<file path="src/rtl/ctrl_pkg.sv">
// Shared constants and the decoded control bundle for the pipelined control unit.
package ctrl_pkg;

  // Opcodes with the top bit set; anything from OP_RSV_LO upward is reserved.
  localparam logic [3:0] OP_LW     = 4'b1000;
  localparam logic [3:0] OP_SW     = 4'b1001;
  localparam logic [3:0] OP_BEQ    = 4'b1010;
  localparam logic [3:0] OP_RSV_LO = 4'b1011;

  // ALU operations used by the memory and branch instructions.
  localparam logic [2:0] ALU_ADD = 3'b000;
  localparam logic [2:0] ALU_SUB = 3'b001;

  // Operand source selects for the EX stage.
  localparam logic [1:0] FWD_RF    = 2'b00;
  localparam logic [1:0] FWD_EXMEM = 2'b10;
  localparam logic [1:0] FWD_MEMWB = 2'b01;

  // Decoded control bundle; the ALU op travels alongside because its width is a parameter.
  typedef struct packed {
    logic alu_src;
    logic mem_read;
    logic mem_write;
    logic reg_write;
    logic mem_to_reg;
    logic reg_dst;
    logic branch;
    logic reads_rt;
  } ctrl_t;

  localparam ctrl_t CTRL_NOP = '{default: 1'b0};

endpackage

</file>
<file path="src/rtl/pipe_ctrl_if.sv">
// ID-side inputs and pipeline control outputs of pipe_ctrl, bundled for port hookup.
interface pipe_ctrl_if #(
  parameter int OPW  = 4,
  parameter int RAW  = 4,
  parameter int ALUW = 3
);
  logic            id_valid;
  logic [OPW-1:0]  id_op;
  logic [RAW-1:0]  id_rs;
  logic [RAW-1:0]  id_rt;
  logic [RAW-1:0]  id_rd;
  logic            ex_zero;
  logic            stall;
  logic            flush;
  logic            id_reg_dst;
  logic [ALUW-1:0] ex_aluop;
  logic            ex_alu_src;
  logic [1:0]      fwd_a;
  logic [1:0]      fwd_b;
  logic            mem_read;
  logic            mem_write;
  logic            wb_write_en;
  logic            wb_mem_to_reg;
  logic [RAW-1:0]  wb_waddr;

  // Datapath / IF side: drives the ID fields, consumes the controls.
  modport master (
    output id_valid, id_op, id_rs, id_rt, id_rd, ex_zero,
    input  stall, flush, id_reg_dst, ex_aluop, ex_alu_src, fwd_a, fwd_b,
           mem_read, mem_write, wb_write_en, wb_mem_to_reg, wb_waddr
  );

  // Control unit side.
  modport slave (
    input  id_valid, id_op, id_rs, id_rt, id_rd, ex_zero,
    output stall, flush, id_reg_dst, ex_aluop, ex_alu_src, fwd_a, fwd_b,
           mem_read, mem_write, wb_write_en, wb_mem_to_reg, wb_waddr
  );
endinterface

</file>
<file path="src/rtl/ctrl_decode.sv">
// Purely combinational opcode decoder: opcode plus valid -> control bundle and ALU op.
module ctrl_decode
  import ctrl_pkg::*;
#(
  parameter int OPW  = 4,
  parameter int ALUW = 3
) (
  input  logic            valid,
  input  logic [OPW-1:0]  op,
  output ctrl_t           ctrl,
  output logic [ALUW-1:0] aluop
);

  // Map the opcode onto control flags; invalid or reserved slots become a NOP.
  always_comb begin
    ctrl  = CTRL_NOP;
    aluop = {ALUW{1'b0}};
    if (!valid) begin
      ctrl = CTRL_NOP;
    end else if (op[OPW-1] == 1'b0) begin
      aluop           = ALUW'(op[2:0]);
      ctrl.reg_write  = 1'b1;
      ctrl.mem_to_reg = 1'b1;
      ctrl.reads_rt   = 1'b1;
    end else if (op[OPW-1 -: 4] >= OP_RSV_LO) begin
      ctrl = CTRL_NOP;
    end else begin
      case (op[OPW-1 -: 4])
        OP_LW: begin
          aluop          = ALUW'(ALU_ADD);
          ctrl.alu_src   = 1'b1;
          ctrl.mem_read  = 1'b1;
          ctrl.reg_write = 1'b1;
        end
        OP_SW: begin
          aluop          = ALUW'(ALU_ADD);
          ctrl.alu_src   = 1'b1;
          ctrl.mem_write = 1'b1;
          ctrl.reg_dst   = 1'b1;
          ctrl.reads_rt  = 1'b1;
        end
        OP_BEQ: begin
          aluop         = ALUW'(ALU_SUB);
          ctrl.reg_dst  = 1'b1;
          ctrl.branch   = 1'b1;
          ctrl.reads_rt = 1'b1;
        end
        default: ctrl = CTRL_NOP;
      endcase
    end
  end

endmodule

</file>
<file path="src/rtl/pipe_ctrl.sv">
// Pipelined control unit: ID decode, ID/EX, EX/MEM and MEM/WB control registers,
// load-use stall, branch flush and EX-stage forwarding selects.
module pipe_ctrl
  import ctrl_pkg::*;
#(
  parameter int OPW  = 4,
  parameter int RAW  = 4,
  parameter int ALUW = 3
) (
  input  logic       clk,
  input  logic       rst_n,
  pipe_ctrl_if.slave bus
);

  localparam logic [RAW-1:0] REG_ZERO = {RAW{1'b0}};

  ctrl_t           dec;
  logic [ALUW-1:0] dec_aluop;
  logic            dec_write;
  logic [RAW-1:0]  dec_waddr;

  logic            load_use;
  logic            branch_taken;
  logic            bubble;
  logic            em_fwd_ok;
  logic            mw_fwd_ok;
  logic [1:0]      fwd_a;
  logic [1:0]      fwd_b;

  // ID/EX stage
  logic            idex_valid;
  logic [ALUW-1:0] idex_aluop;
  logic            idex_alu_src;
  logic            idex_mem_read;
  logic            idex_mem_write;
  logic            idex_reg_write;
  logic            idex_mem_to_reg;
  logic            idex_branch;
  logic [RAW-1:0]  idex_rs;
  logic [RAW-1:0]  idex_rt;
  logic [RAW-1:0]  idex_waddr;

  // EX/MEM stage
  logic            exmem_valid;
  logic            exmem_mem_read;
  logic            exmem_mem_write;
  logic            exmem_reg_write;
  logic            exmem_mem_to_reg;
  logic [RAW-1:0]  exmem_waddr;

  // MEM/WB stage
  logic            memwb_valid;
  logic            memwb_reg_write;
  logic            memwb_mem_to_reg;
  logic [RAW-1:0]  memwb_waddr;

  ctrl_decode #(
    .OPW  (OPW),
    .ALUW (ALUW)
  ) u_decode (
    .valid (bus.id_valid),
    .op    (bus.id_op),
    .ctrl  (dec),
    .aluop (dec_aluop)
  );

  // Suppress writes to the hardwired-zero register right at decode.
  always_comb begin
    dec_write = dec.reg_write && (bus.id_rd != REG_ZERO);
    if (dec_write) begin
      dec_waddr = bus.id_rd;
    end else begin
      dec_waddr = REG_ZERO;
    end
  end

  // Load-use: a load in EX whose destination is read by the instruction in ID.
  always_comb begin
    load_use = 1'b0;
    if (idex_valid && idex_mem_read && (idex_waddr != REG_ZERO)) begin
      load_use = (idex_waddr == bus.id_rs) ||
                 (dec.reads_rt && (idex_waddr == bus.id_rt));
    end else begin
      load_use = 1'b0;
    end
  end

  assign branch_taken = idex_valid & idex_branch & bus.ex_zero;
  assign bubble       = load_use | branch_taken;

  // Loads in EX/MEM never forward: their data is not ready until MEM/WB.
  assign em_fwd_ok = exmem_valid && exmem_reg_write && !exmem_mem_read &&
                     (exmem_waddr != REG_ZERO);
  assign mw_fwd_ok = memwb_valid && memwb_reg_write && (memwb_waddr != REG_ZERO);

  // Operand source selects; the younger EX/MEM result takes precedence.
  always_comb begin
    fwd_a = FWD_RF;
    fwd_b = FWD_RF;
    if (em_fwd_ok && (exmem_waddr == idex_rs)) begin
      fwd_a = FWD_EXMEM;
    end else if (mw_fwd_ok && (memwb_waddr == idex_rs)) begin
      fwd_a = FWD_MEMWB;
    end else begin
      fwd_a = FWD_RF;
    end
    if (em_fwd_ok && (exmem_waddr == idex_rt)) begin
      fwd_b = FWD_EXMEM;
    end else if (mw_fwd_ok && (memwb_waddr == idex_rt)) begin
      fwd_b = FWD_MEMWB;
    end else begin
      fwd_b = FWD_RF;
    end
  end

  // ID/EX register: load the decoded instruction, or a bubble on stall/flush.
  always_ff @(posedge clk or negedge rst_n) begin
    if (!rst_n) begin
      idex_valid      <= 1'b0;
      idex_aluop      <= {ALUW{1'b0}};
      idex_alu_src    <= 1'b0;
      idex_mem_read   <= 1'b0;
      idex_mem_write  <= 1'b0;
      idex_reg_write  <= 1'b0;
      idex_mem_to_reg <= 1'b0;
      idex_branch     <= 1'b0;
      idex_rs         <= REG_ZERO;
      idex_rt         <= REG_ZERO;
      idex_waddr      <= REG_ZERO;
    end else if (bubble) begin
      idex_valid      <= 1'b0;
      idex_aluop      <= {ALUW{1'b0}};
      idex_alu_src    <= 1'b0;
      idex_mem_read   <= 1'b0;
      idex_mem_write  <= 1'b0;
      idex_reg_write  <= 1'b0;
      idex_mem_to_reg <= 1'b0;
      idex_branch     <= 1'b0;
      idex_rs         <= REG_ZERO;
      idex_rt         <= REG_ZERO;
      idex_waddr      <= REG_ZERO;
    end else begin
      idex_valid      <= bus.id_valid;
      idex_aluop      <= dec_aluop;
      idex_alu_src    <= dec.alu_src;
      idex_mem_read   <= dec.mem_read;
      idex_mem_write  <= dec.mem_write;
      idex_reg_write  <= dec_write;
      idex_mem_to_reg <= dec.mem_to_reg;
      idex_branch     <= dec.branch;
      idex_rs         <= bus.id_rs;
      idex_rt         <= bus.id_rt;
      idex_waddr      <= dec_waddr;
    end
  end

  // EX/MEM register: always advances, even while ID is stalled.
  always_ff @(posedge clk or negedge rst_n) begin
    if (!rst_n) begin
      exmem_valid      <= 1'b0;
      exmem_mem_read   <= 1'b0;
      exmem_mem_write  <= 1'b0;
      exmem_reg_write  <= 1'b0;
      exmem_mem_to_reg <= 1'b0;
      exmem_waddr      <= REG_ZERO;
    end else begin
      exmem_valid      <= idex_valid;
      exmem_mem_read   <= idex_mem_read;
      exmem_mem_write  <= idex_mem_write;
      exmem_reg_write  <= idex_reg_write;
      exmem_mem_to_reg <= idex_mem_to_reg;
      exmem_waddr      <= idex_waddr;
    end
  end

  // MEM/WB register: always advances.
  always_ff @(posedge clk or negedge rst_n) begin
    if (!rst_n) begin
      memwb_valid      <= 1'b0;
      memwb_reg_write  <= 1'b0;
      memwb_mem_to_reg <= 1'b0;
      memwb_waddr      <= REG_ZERO;
    end else begin
      memwb_valid      <= exmem_valid;
      memwb_reg_write  <= exmem_reg_write;
      memwb_mem_to_reg <= exmem_mem_to_reg;
      memwb_waddr      <= exmem_waddr;
    end
  end

  // Flush outranks stall: the stalled ID instruction is discarded anyway.
  assign bus.stall         = load_use & ~branch_taken;
  assign bus.flush         = branch_taken;
  assign bus.id_reg_dst    = dec.reg_dst;
  assign bus.fwd_a         = fwd_a;
  assign bus.fwd_b         = fwd_b;
  assign bus.ex_aluop      = idex_aluop;
  assign bus.ex_alu_src    = idex_alu_src;
  assign bus.mem_read      = exmem_mem_read;
  assign bus.mem_write     = exmem_mem_write;
  assign bus.wb_write_en   = memwb_reg_write;
  assign bus.wb_mem_to_reg = memwb_mem_to_reg;
  assign bus.wb_waddr      = memwb_waddr;

endmodule

</file>
<file path="src/flat_wrapper.sv">
// flat-port wrapper written by rule: the top's interface ports become plain ports
module pipe_ctrl_flat import ctrl_pkg::*;
#(
  parameter int OPW  = 4,
  parameter int RAW  = 4,
  parameter int ALUW = 3
)
  (clk, rst_n, bus_id_valid, bus_id_op, bus_id_rs, bus_id_rt, bus_id_rd, bus_ex_zero, bus_stall, bus_flush, bus_id_reg_dst, bus_ex_aluop, bus_ex_alu_src, bus_fwd_a, bus_fwd_b, bus_mem_read, bus_mem_write, bus_wb_write_en, bus_wb_mem_to_reg, bus_wb_waddr);
  pipe_ctrl_if #(.OPW(OPW), .RAW(RAW), .ALUW(ALUW)) bus_i ();
  input  logic clk;
  input  logic rst_n;
  input wire logic [$bits(bus_i.id_valid)-1:0] bus_id_valid;
  input wire logic [$bits(bus_i.id_op)-1:0] bus_id_op;
  input wire logic [$bits(bus_i.id_rs)-1:0] bus_id_rs;
  input wire logic [$bits(bus_i.id_rt)-1:0] bus_id_rt;
  input wire logic [$bits(bus_i.id_rd)-1:0] bus_id_rd;
  input wire logic [$bits(bus_i.ex_zero)-1:0] bus_ex_zero;
  output wire logic [$bits(bus_i.stall)-1:0] bus_stall;
  output wire logic [$bits(bus_i.flush)-1:0] bus_flush;
  output wire logic [$bits(bus_i.id_reg_dst)-1:0] bus_id_reg_dst;
  output wire logic [$bits(bus_i.ex_aluop)-1:0] bus_ex_aluop;
  output wire logic [$bits(bus_i.ex_alu_src)-1:0] bus_ex_alu_src;
  output wire logic [$bits(bus_i.fwd_a)-1:0] bus_fwd_a;
  output wire logic [$bits(bus_i.fwd_b)-1:0] bus_fwd_b;
  output wire logic [$bits(bus_i.mem_read)-1:0] bus_mem_read;
  output wire logic [$bits(bus_i.mem_write)-1:0] bus_mem_write;
  output wire logic [$bits(bus_i.wb_write_en)-1:0] bus_wb_write_en;
  output wire logic [$bits(bus_i.wb_mem_to_reg)-1:0] bus_wb_mem_to_reg;
  output wire logic [$bits(bus_i.wb_waddr)-1:0] bus_wb_waddr;
  assign bus_i.id_valid = bus_id_valid;
  assign bus_i.id_op = bus_id_op;
  assign bus_i.id_rs = bus_id_rs;
  assign bus_i.id_rt = bus_id_rt;
  assign bus_i.id_rd = bus_id_rd;
  assign bus_i.ex_zero = bus_ex_zero;
  assign bus_stall = bus_i.stall;
  assign bus_flush = bus_i.flush;
  assign bus_id_reg_dst = bus_i.id_reg_dst;
  assign bus_ex_aluop = bus_i.ex_aluop;
  assign bus_ex_alu_src = bus_i.ex_alu_src;
  assign bus_fwd_a = bus_i.fwd_a;
  assign bus_fwd_b = bus_i.fwd_b;
  assign bus_mem_read = bus_i.mem_read;
  assign bus_mem_write = bus_i.mem_write;
  assign bus_wb_write_en = bus_i.wb_write_en;
  assign bus_wb_mem_to_reg = bus_i.wb_mem_to_reg;
  assign bus_wb_waddr = bus_i.wb_waddr;
  pipe_ctrl #(.OPW(OPW), .RAW(RAW), .ALUW(ALUW)) u_core (.clk(clk), .rst_n(rst_n), .bus(bus_i));
endmodule
</file>
<file path="config.mk">
export PLATFORM = asap7
export DESIGN_NAME = pipe_ctrl_flat
export DESIGN_NICKNAME = d
export VERILOG_FILES = /design/src/rtl/ctrl_pkg.sv /design/src/rtl/pipe_ctrl_if.sv /design/src/rtl/ctrl_decode.sv /design/src/rtl/pipe_ctrl.sv /design/src/flat_wrapper.sv
export SDC_FILE = /design/constraint.sdc
export NUM_CORES = 1
export LEC_CHECK = 0
export BUFFER_PORTS_ARGS = -buffer_cell BUFx4_ASAP7_75t_R
export CORE_MARGIN = 0.75
export CORE_UTILIZATION = 50
export CORNER = TC
export DETAILED_ROUTE_END_ITERATION = 6
export PLACE_DENSITY = 0.74
export SETUP_SLACK_MARGIN = 2.0
export SYNTH_ARGS = -nofsm -noshare
export SYNTH_HDL_FRONTEND = slang
export SYNTH_SLANG_ARGS = --single-unit
</file>
<file path="constraint.sdc">
# times in ps, capacitances in fF
create_clock -name clk -period 660 [get_ports clk]
set_clock_uncertainty 10 [all_clocks]
set_input_delay 66 -clock clk [delete_from_list [all_inputs] [get_ports clk]]
set_output_delay 66 -clock clk [all_outputs]
set_load 3 [all_outputs]
</file>
==> results of run 1 <==
kinds of logic (layout without fill, tap and decap cells):
logic type,after synthesis,in the layout
flip-flops,38,38
other,1,38
AO/OA/AOI/OAI,8,8
buffers and inverters,38,80
XOR/XNOR,25,25
AND/OR/NAND/NOR,45,45
worst max-delay path: cells and delay by family (launching register included):
kind                   cells  cell delay, ps
buffers and inverters      1              28
AND/OR/NAND/NOR            2              64
flip-flops                 1              77
AO/OA/AOI/OAI              1              28
XOR/XNOR                   1              41
worst max-delay path by stage:
| stage | endpoint | slack [ps] | cells past startpoint |
|---|---|---|---|
| global placement | bus_stall | 341 | 6 |
| detailed placement | bus_stall | 341 | 6 |
| global route | bus_stall | 283 | 5 |
| floorplan | bus_stall | 380 | 4 |
| CTS | bus_stall | 291 | 5 |
| finish | bus_stall | 294 | 5 |
power groups by stage:
stage	combinational [µW]	sequential (µW)	clock, µW
2_1_floorplan	14.8	53.0	0
3_3_place_gp	22.4	53.3	0
3_5_place_dp	22.5	53.3	0
4_1_cts	22.5	51.8	41.9
5_1_grt	23.7	51.9	44.1
6_report	22.5	51.7	41.5
placed cells by master (no fill, tap or decap):
cell type | netlist | final
DFFASRHQNx1 | 38 | 38
NOR2x1 | 1 | 1
BUFx8 | 0 | 1
AND4x2 | 8 | 8
OA21x2 | 3 | 3
INVx1 | 34 | 34
AO21x1 | 3 | 3
NOR3x1 | 2 | 2
NAND2x1 | 2 | 2
XNOR2x2 | 25 | 25
AOI21x1 | 2 | 2
BUFx4 | 0 | 38
AND2x2 | 2 | 2
OR5x1 | 1 | 1
BUFx2 | 2 | 6
AND4x1 | 9 | 9
TIEHIx1 | 1 | 38
OR3x2 | 2 | 2
OR3x1 | 1 | 1
AND5x1 | 1 | 1
OR4x1 | 3 | 3
AND3x2 | 13 | 13
BUFx10 | 0 | 1
through the flow:
stage                     power [µW]  cell area (µm²)
after floorplan                 67.8             27.6
after global placement          75.6             32.5
after detailed placement        75.9             32.5
after CTS                        116             33.3
after global routing             120             33.3
final                            116             33.3
layer usage:
metal | part of all wire, % | track usage (%) | wire length (µm) | up-vias
M3 | 53 | 15.3 | 208 | 69
M4 | 7.9 | 3.35 | 31 | 18
M7 | 0 | 0 | 0 | -
M1 | - | - | - | 615
M6 | 0 | 0 | 0 | 0
M5 | 4.1 | 3.01 | 16 | 0
M2 | 34 | 13.0 | 134 | 860
cell type report:
class / instances / share of cell area, %
flip-flops and latches: 38 / 43.2
multi-input cells: 78 / 28.7
repair buffers: 38 / 11.6
tie cells: 38 / 4.98
well taps: 52 / 4.55
inverters: 34 / 4.46
clock buffers: 8 / 2.45
==> impl_metrics.env, run 1 <==
export IMPL_status="finished clean"
export IMPL_endpoint_kind="output pin"
export IMPL_synth_comb_area_leader="simple AND/OR/NAND/NOR gates"
export IMPL_synthFlopType="DFFASRHQNx1"
export IMPL_wl_per_cell_um=1.36
export IMPL_clock_power_share_pct=35.8
export IMPL_power_switching_uw=33.0
export IMPL_vias_per_cell=5.46
export IMPL_netlist_instances=155
export IMPL_fmax_ghz=2.73
export IMPL_yosys_top_cells_count="DFFASRHQNx1 (38), INVx1 (34), XNOR2x2 (25)"
export IMPL_clock_latency_ps=52
export IMPL_finalNonFillerCells=286
export IMPL_syn_area_um2=26.0
export IMPL_gr_usage_all_layers_pct=7.10
export IMPL_yosysWarningCount=1
export IMPL_slew_violations=0
export IMPL_dp_hpwl_um=307
export IMPL_synth_compound_area_share_pct=3.09
export IMPL_num_antenna_cells=0
export IMPL_crit_slowest_cell="DFFASRHQNx1"
export IMPL_cts_max_level=2
export IMPL_setup_viol=0
export IMPL_grt_overflow=0
export IMPL_postCtsHoldBufs=0
export IMPL_yosysSeqAreaShare_pct=55.5
export IMPL_crit_path_start="u_core.idex_waddr[2]$_DFF_PN0_"
export IMPL_regArea_um2=14.4
export IMPL_ir_worst_vdd_mv=0.945
export IMPL_p_int_uw=82.6
export IMPL_numCtsBuffers=5
export IMPL_synth_seq_cells=38
export IMPL_yosys_top_cells_area="DFFASRHQNx1 (56%), XNOR2x2 (15%), INVx1 (5.7%), AND3x2 (5.1%), AND4x2 (3.6%)"
export IMPL_fp_dieW_um=8.70
export IMPL_core_um2=50.4
export IMPL_die_height_um=8.70
export IMPL_initial_utilization_pct=51.5
export IMPL_synth_fa_ha_area_share_pct=0
export IMPL_synth_cell_types=21
export IMPL_die_area_um2=75.8
export IMPL_cts_setup_buffers=0
export IMPL_reg2reg_setup_slack_ps=378
export IMPL_min_period_over_period_pct=55.5
export IMPL_cts_reportedPaths_clkPinSlew_ps=33
export IMPL_rsz0062_at_grt="no"
export IMPL_cts_root_buf="BUFx2"
export IMPL_vias=1562
export IMPL_synth_xor_area_share_pct=15.4
export IMPL_wl_um=390
export IMPL_area_growth_pct=28.5
export IMPL_reg2reg_from="u_core.idex_waddr[2]$_DFF_PN0_"
export IMPL_place_congestion=0.509
export IMPL_reg2reg_depth=4
export IMPL_io_pins=39
export IMPL_tritoncts="built"
export IMPL_combinationalPowerShare_pct=19.4
export IMPL_pre_cts_ws_ps=341
export IMPL_portBuffers=38
export IMPL_max_cap_viol_count=0
export IMPL_grt_max_degree=39
export IMPL_hold_viol_final=0
export IMPL_yosysMostFrequentCell="DFFASRHQNx1"
export IMPL_fin_crit_ps=366
export IMPL_crit_required_ps=584
export IMPL_final_nets=253
export IMPL_critPathKind="flip-flop to output pin"
export IMPL_worst_r2r_endpoint="u_core.idex_mem_write$_DFF_PN0_"
export IMPL_tightest_slew_ps=96.2
export IMPL_cts_sinks=38
export IMPL_final_util_pct=66.1
export IMPL_worstPathMaxFanout=4
export IMPL_cpPeakStageDelay_ps=77
export IMPL_multi_input_area_um2=9.58
export IMPL_clock_path_buffers=2
export IMPL_first_iter_violations=30
export IMPL_postLayoutSetupSlackWorst_ps=294
export IMPL_fillCellCount=274
export IMPL_first_global_vias=1573
export IMPL_yosys_area_share_simple_pct=18.4
export IMPL_switching_share_pct=28.5
export IMPL_whs_ps=9.97
export IMPL_pwr_share_seq_pct=44.7
export IMPL_worst_hold_path_type="input pin to async pin"
export IMPL_drt_pass1_iterations=4
export IMPL_synthArstFlopShare_pct=100
export IMPL_startpoint_type="flip-flop"
export IMPL_drive_gt1_share_pct=42.3
export IMPL_maxSlewHeadroom_pct=69.9
export IMPL_synth_area_leader_cell="DFFASRHQNx1"
export IMPL_ant_nets=0
export IMPL_ctsResizeCount=0
export IMPL_syn_avg_cell_area_um2=0.167
export IMPL_grt_pass1_wl_um=672
export IMPL_setup_tns_ps=0
export IMPL_rows=26
export IMPL_synth_top_area_share_pct=55.5
export IMPL_place_inst=278
export IMPL_p_leak_uw=0.0224
export IMPL_worst_ep_arrival_time_ps=290
export IMPL_cellPowerDensity_mw_per_mm2=3470
export IMPL_drc_errors=0
export IMPL_cp_cell_sequence="XNOR2x2 -> OR5x1 -> OA21x2 -> NOR3x1 -> BUFx4"
Power figures use the tool's default switching activity.
==> inputs of run 2 (changes only) <==
--- a/config.mk
+++ b/config.mk
@@ -5,6 +5,7 @@
 export SDC_FILE = /design/constraint.sdc
 export NUM_CORES = 1
 export LEC_CHECK = 0
+export ABC_AREA = 1
 export BUFFER_PORTS_ARGS = -buffer_cell BUFx4_ASAP7_75t_R
 export CORE_MARGIN = 0.75
 export CORE_UTILIZATION = 50
==> constraint.sdc (replaced) <==
# times in ps, capacitances in fF
create_clock -name clk -period 340 [get_ports clk]
set_clock_uncertainty 10 [all_clocks]
set_input_delay 34 -clock clk [delete_from_list [all_inputs] [get_ports clk]]
set_output_delay 34 -clock clk [all_outputs]
set_load 3 [all_outputs]
==> impl_metrics.env, run 2 <==
export IMPL_status="finished clean"
export IMPL_multi_input_area_um2=12.1
export IMPL_clock_latency_ps=53
export IMPL_rows=28
export IMPL_synth_top_area_share_pct=49.0
export IMPL_path_delay_family="flip-flops"
export IMPL_yosysWarningCount=1
export IMPL_cts_reportedPaths_clkPinSlew_ps=34
export IMPL_rsz0062_at_grt="no"
export IMPL_fin_crit_ps=312
export IMPL_postLayoutSetupSlackWorst_ps=28.0
export IMPL_pwr_share_seq_pct=45.5
export IMPL_clock_power_share_pct=30.3
export IMPL_power_switching_uw=71.4
export IMPL_p_leak_uw=0.0254
export IMPL_synth_cell_types=27
export IMPL_ctsResizeCount=0
export IMPL_wl_um=386
export IMPL_vias_per_cell=4.96
export IMPL_num_antenna_cells=0
export IMPL_finalNonFillerCells=326
export IMPL_reg2reg_depth=7
export IMPL_core_um2=57.6
export IMPL_fmax_ghz=3.20
export IMPL_vias=1616
export IMPL_yosys_area_share_simple_pct=27.1
export IMPL_drc_errors=0
export IMPL_synth_area_leader_cell="DFFASRHQNx1"
export IMPL_cellPowerDensity_mw_per_mm2=5880
export IMPL_cts_sinks=38
export IMPL_cts_root_buf="BUFx2"
export IMPL_pre_cts_ws_ps=55.2
export IMPL_hp_start="bus_id_rd[3]"
export IMPL_die_height_um=9.17
export IMPL_ant_nets=0
export IMPL_syn_avg_cell_area_um2=0.167
export IMPL_crit_slowest_cell="DFFASRHQNx1"
export IMPL_synth_seq_cells=38
export IMPL_netlist_instances=176
export IMPL_grt_pass1_wl_um=723
export IMPL_clock_path_buffers=2
export IMPL_maxSlewHeadroom_pct=55.3
export IMPL_setup_viol=0
export IMPL_synthArstFlopShare_pct=100
export IMPL_worst_path_buf_inv=1
export IMPL_synthFlopType="DFFASRHQNx1"
export IMPL_final_common_cell="INVx1"
export IMPL_cpPeakStageDelay_ps=78
export IMPL_synth_xor_area_share_pct=13.1
export IMPL_p_total_uw=221
export IMPL_whs_path_depth=3
export IMPL_crit_required_ps=296
export IMPL_tightest_slew_ps=143
export IMPL_gr_usage_all_layers_pct=6.71
export IMPL_first_iter_violations=13
export IMPL_numCtsBuffers=5
export IMPL_synth_compound_area_share_pct=1.14
export IMPL_fp_dieW_um=9.17
export IMPL_worstPathMaxFanout=4
export IMPL_cp_cell_sequence="XOR2x2 -> NAND2x1 -> NOR3x2 -> AOI21x1 -> NOR3x1 -> BUFx4"
export IMPL_startpoint_type="flip-flop"
export IMPL_portBuffers=38
export IMPL_yosysSeqAreaShare_pct=49.0
export IMPL_yosys_top_cells_area="DFFASRHQNx1 (49%), NOR2x2 (11%), XNOR2x2 (6.6%), XOR2x2 (6.6%), INVx1 (5.8%)"
export IMPL_yosys_top_cells_count="INVx1 (39), DFFASRHQNx1 (38), NOR2x2 (22)"
export IMPL_first_global_vias=1736
export IMPL_worst_ep_arrival_time_ps=268
export IMPL_regArea_um2=14.4
export IMPL_reg2reg_setup_slack_ps=52
export IMPL_grt_max_degree=34
export IMPL_p_int_uw=149
export IMPL_fillCellCount=287
export IMPL_drive_gt1_share_pct=43.7
export IMPL_hold_viol_final=0
export IMPL_setup_tns_ps=0
export IMPL_wl_per_cell_um=1.18
export IMPL_place_inst=306
export IMPL_yosysMostFrequentCell="INVx1"
export IMPL_switching_share_pct=32.3
export IMPL_critPathKind="flip-flop to output pin"
export IMPL_min_period_over_period_pct=91.8
export IMPL_place_congestion=0.520
export IMPL_combinationalPowerShare_pct=24.2
export IMPL_drt_pass1_iterations=2
export IMPL_dp_hpwl_um=316
export IMPL_ir_worst_vdd_mv=1.75
export IMPL_slew_violations=0
export IMPL_cts_max_level=2
export IMPL_initial_utilization_pct=51.0
export IMPL_reg2reg_from="u_core.idex_waddr[0]$_DFF_PN0_"
export IMPL_max_cap_viol_count=0
export IMPL_synth_comb_area_leader="simple AND/OR/NAND/NOR gates"
export IMPL_area_growth_pct=27.8
export IMPL_whs_endpoint="u_core.idex_waddr[3]$_DFF_PN0_"
export IMPL_endpoint_kind="output pin"
export IMPL_final_cell_mix="INVx1 (39), BUFx4 (38), DFFASRHQNx1 (38), TIEHIx1 (38), NOR2x2 (22)"
export IMPL_synth_fa_ha_area_share_pct=0
export IMPL_worst_hold_path_type="input pin to flip-flop"
export IMPL_syn_area_um2=29.4
export IMPL_tritoncts="built"
export IMPL_worst_r2r_endpoint="u_core.bus.ex_alu_src$_DFF_PN0_"
export IMPL_io_pins=39
export IMPL_final_nets=290
export IMPL_die_area_um2=84.0
export IMPL_grt_overflow=0
-- run 2: routing by layer --
metal	GRT usage, %	wire [µm]	up-vias
M3	15.2	219	64
M4	2.16	23	20
M1	-	-	657
M7	0	0	-
M5	2.21	12	0
M2	12.7	131	875
M6	0	0	0
-- run 2: worst max path at each step --
stage,startpoint,endpoint,slack (ps),depth (start not counted)
4_1_cts,u_core.idex_waddr[2]$_DFF_PN0_,bus_stall,27,6
6_report,u_core.idex_waddr[0]$_DFF_PN0_,bus_stall,28,6
2_1_floorplan,u_core.idex_waddr[0]$_DFF_PN0_,u_core.bus.ex_aluop[0]$_DFF_PN0_,81,7
3_3_place_gp,u_core.idex_waddr[0]$_DFF_PN0_,u_core.bus.ex_aluop[2]$_DFF_PN0_,61,7
5_1_grt,u_core.idex_waddr[0]$_DFF_PN0_,bus_stall,14,6
3_5_place_dp,u_core.idex_waddr[2]$_DFF_PN0_,u_core.bus.ex_alu_src$_DFF_PN0_,55,7
-- run 2: power by group through the flow --
stage,logic (µW),clock network (µW),registers [µW]
after floorplan,35.5,0,103
after global placement,50.5,0,103
after detailed placement,51.0,0,103
after CTS,53.5,67.7,100
after global routing,56.4,71.9,101
final,53.4,66.9,100
-- run 2: kinds of logic after synthesis --
family / after synthesis
compound gates: 3
flops: 38
other cells: 1
simple gates: 64
xor+xnor: 24
buf+inv: 46
-- run 2: final cells by class --
cell class                 instances  area share, %
clock buffer                       6           1.44
sequential                        38           38.4
tie                               38           4.43
timing repair buffer              53           13.3
inverter                          43           5.55
clock inverter                     1          0.194
multi-input combinational         91           32.3
tap                               56           4.35
-- run 2: repair_timing --
action                    CTS  global route
hold buffers               13             0
setup buffers               0             0
hold endpoints to repair   47             0
-- run 2: stage by stage --
step / instance area (µm²) / util [%] / hold slack (ps)
global placement: 36.0 / 62.5 / 37.0
CTS: 37.5 / 65.2 / 1.57
global route: 37.5 / 65.2 / 0.145
floorplan: 31.0 / - / 2.84
finish: 37.5 / 65.2 / 1.80
detailed placement: 36.0 / 62.5 / 37.3
-- run 2: worst min-delay path, delay by kind of cell --
kind          cells  cell delay (ps)
simple gates      2               28
buf+inv           1               22
==> inputs of run 3 (changes only) <==
--- a/config.mk
+++ b/config.mk
@@ -6,12 +6,14 @@
 export NUM_CORES = 1
 export LEC_CHECK = 0
 export ABC_AREA = 1
+export ABC_CLOCK_PERIOD_IN_PS = 340
 export BUFFER_PORTS_ARGS = -buffer_cell BUFx4_ASAP7_75t_R
 export CORE_MARGIN = 0.75
 export CORE_UTILIZATION = 50
 export CORNER = TC
+export CTS_BUF_LIST = BUFx16f_ASAP7_75t_R
 export DETAILED_ROUTE_END_ITERATION = 6
-export PLACE_DENSITY = 0.74
+export PLACE_DENSITY = 0.79
 export SETUP_SLACK_MARGIN = 2.0
 export SYNTH_ARGS = -nofsm -noshare
 export SYNTH_HDL_FRONTEND = slang
==> impl_metrics.env, run 3 (synthesized netlist as in run 2, its figures left out) <==
export IMPL_tightest_slew_ps=96.2
export IMPL_grt_overflow=0
export IMPL_worst_ep_arrival_time_ps=250
export IMPL_min_period_over_period_pct=86.5
export IMPL_maxSlewHeadroom_pct=69.9
export IMPL_cpPeakStageDelay_ps=71
export IMPL_worstPathMaxFanout=4
export IMPL_numCtsBuffers=5
export IMPL_setup_tns_ps=0
export IMPL_first_global_vias=1703
export IMPL_vias_per_cell=4.95
export IMPL_dp_hpwl_um=314
export IMPL_postLayoutSetupSlackWorst_ps=45.9
export IMPL_wl_per_cell_um=1.23
export IMPL_drc_errors=0
export IMPL_place_inst=306
export IMPL_ant_nets=0
export IMPL_path_delay_family="flip-flops"
export IMPL_die_height_um=9.17
export IMPL_rows=28
export IMPL_cts_sinks=38
export IMPL_fin_crit_ps=294
export IMPL_status="finished clean"
export IMPL_place_congestion=0.543
export IMPL_grt_pass1_wl_um=704
export IMPL_die_area_um2=84.0
export IMPL_grt_max_degree=39
export IMPL_rsz0062_at_grt="no"
export IMPL_num_antenna_cells=0
export IMPL_postCtsHoldBufs=0
export IMPL_clock_latency_ps=40
export IMPL_crit_path_start="u_core.idex_waddr[0]$_DFF_PN0_"
export IMPL_drive_gt1_share_pct=40.9
export IMPL_cts_setup_buffers=0
export IMPL_hold_viol_final=0
export IMPL_final_util_pct=65.5
export IMPL_wl_um=386
export IMPL_final_common_cell="INVx1"
export IMPL_startpoint_type="flip-flop"
export IMPL_reg2reg_setup_slack_ps=58
export IMPL_final_cell_mix="INVx1 (39), BUFx4 (38), DFFASRHQNx1 (38), TIEHIx1 (38), NOR2x2 (22)"
export IMPL_finalNonFillerCells=313
export IMPL_pre_cts_ws_ps=56.8
export IMPL_design_area_um2=37.7
export IMPL_crit_slowest_cell="DFFASRHQNx1"
export IMPL_ir_worst_vdd_mv=3.46
export IMPL_place_area_um2=36.0
export IMPL_final_nets=277
export IMPL_cellPowerDensity_mw_per_mm2=8150
export IMPL_area_growth_pct=28.4
export IMPL_p_leak_uw=0.0265
export IMPL_first_iter_violations=8
export IMPL_cts_reportedPaths_clkPinSlew_ps=10
export IMPL_portBuffers=38
export IMPL_clock_path_buffers=2
export IMPL_fp_dieW_um=9.17
export IMPL_cts_root_buf="BUFx16f"
export IMPL_worst_r2r_endpoint="u_core.bus.ex_alu_src$_DFF_PN0_"
export IMPL_max_cap_viol_count=0
export IMPL_drt_pass1_iterations=2
export IMPL_worst_path_buf_inv=1
export IMPL_cts_max_level=2
export IMPL_io_pins=39
export IMPL_slew_violations=0
export IMPL_fmax_ghz=3.40
export IMPL_ctsResizeCount=0
export IMPL_endpoint_kind="output pin"
export IMPL_initial_utilization_pct=51.0
export IMPL_setup_viol=0
export IMPL_core_um2=57.6
export IMPL_crit_required_ps=296
export IMPL_cp_cell_sequence="XOR2x2 -> NAND2x1 -> NOR3x2 -> AOI21x1 -> NOR3x1 -> BUFx4"
export IMPL_fillCellCount=281
export IMPL_vias=1548
export IMPL_critPathKind="flip-flop to output pin"
export IMPL_gr_usage_all_layers_pct=6.47
export IMPL_worst_hold_path_type="input pin to async pin"
export IMPL_cp_depth=6
export IMPL_reg2reg_from="u_core.idex_waddr[0]$_DFF_PN0_"
export IMPL_tritoncts="built"
export IMPL_cp_endpoint="bus_stall"
export IMPL_reg2reg_depth=7
[run 3: changes by cell type in the layout (fill, tap and decap cells not counted), sizes merged]
cell | previous run | this run
INV | 44 | 45
BUF | 59 | 45
[run 3: area by class of cell]
class,instances,area [µm²],share of cell area [%]
inverter,43,2.08,5.53
clock inverter,2,0.131,0.348
tie,38,1.66,4.41
sequential,38,14.4,38.2
multi-input combinational,91,12.1,32.2
timing repair buffer,40,4.05,10.7
tap,56,1.63,4.33
clock buffer,5,1.60,4.25
[run 3: metal layers]
metal	routed length (µm)	part of all wire (%)	global-route usage (%)
M2	134	35	12.3
M3	215	56	14.6
M4	19	4.9	1.58
M5	16	4.1	2.81
M6	0	0	0
M7	0	0	0
[run 3: how the worst min path moves through the flow]
stage | cells past startpoint | end | slack [ps] | start
3_5_place_dp | 1 | u_core.exmem_mem_to_reg$_DFF_PN0_ | 38 | u_core.idex_mem_to_reg$_DFF_PN0_
4_1_cts | 1 | u_core.idex_waddr[3]$_DFF_PN0_ | 4 | rst_n
5_1_grt | 1 | u_core.idex_waddr[3]$_DFF_PN0_ | 3 | rst_n
2_1_floorplan | 0 | u_core.bus.ex_alu_src$_DFF_PN0_ | 3 | rst_n
6_report | 1 | u_core.idex_rs[0]$_DFF_PN0_ | 2 | rst_n
3_3_place_gp | 1 | u_core.exmem_mem_to_reg$_DFF_PN0_ | 37 | u_core.idex_mem_to_reg$_DFF_PN0_
[run 3: power by group]
part / leakage [µW] / internal (µW) / switching [µW]
clock network: 0.00269 / 103 / 51.5
logic: 0.0177 / 25.8 / 25.1
registers: 0.00609 / 97.1 / 4.81
total: 0.0265 / 226 / 81.5
[run 3: through the flow]
stage               hold WS, ps  power, µW
floorplan                  2.84        138
global placement           36.9        154
detailed placement         37.6        154
CTS                        3.55        309
global route               3.45        317
finish                     1.63        308
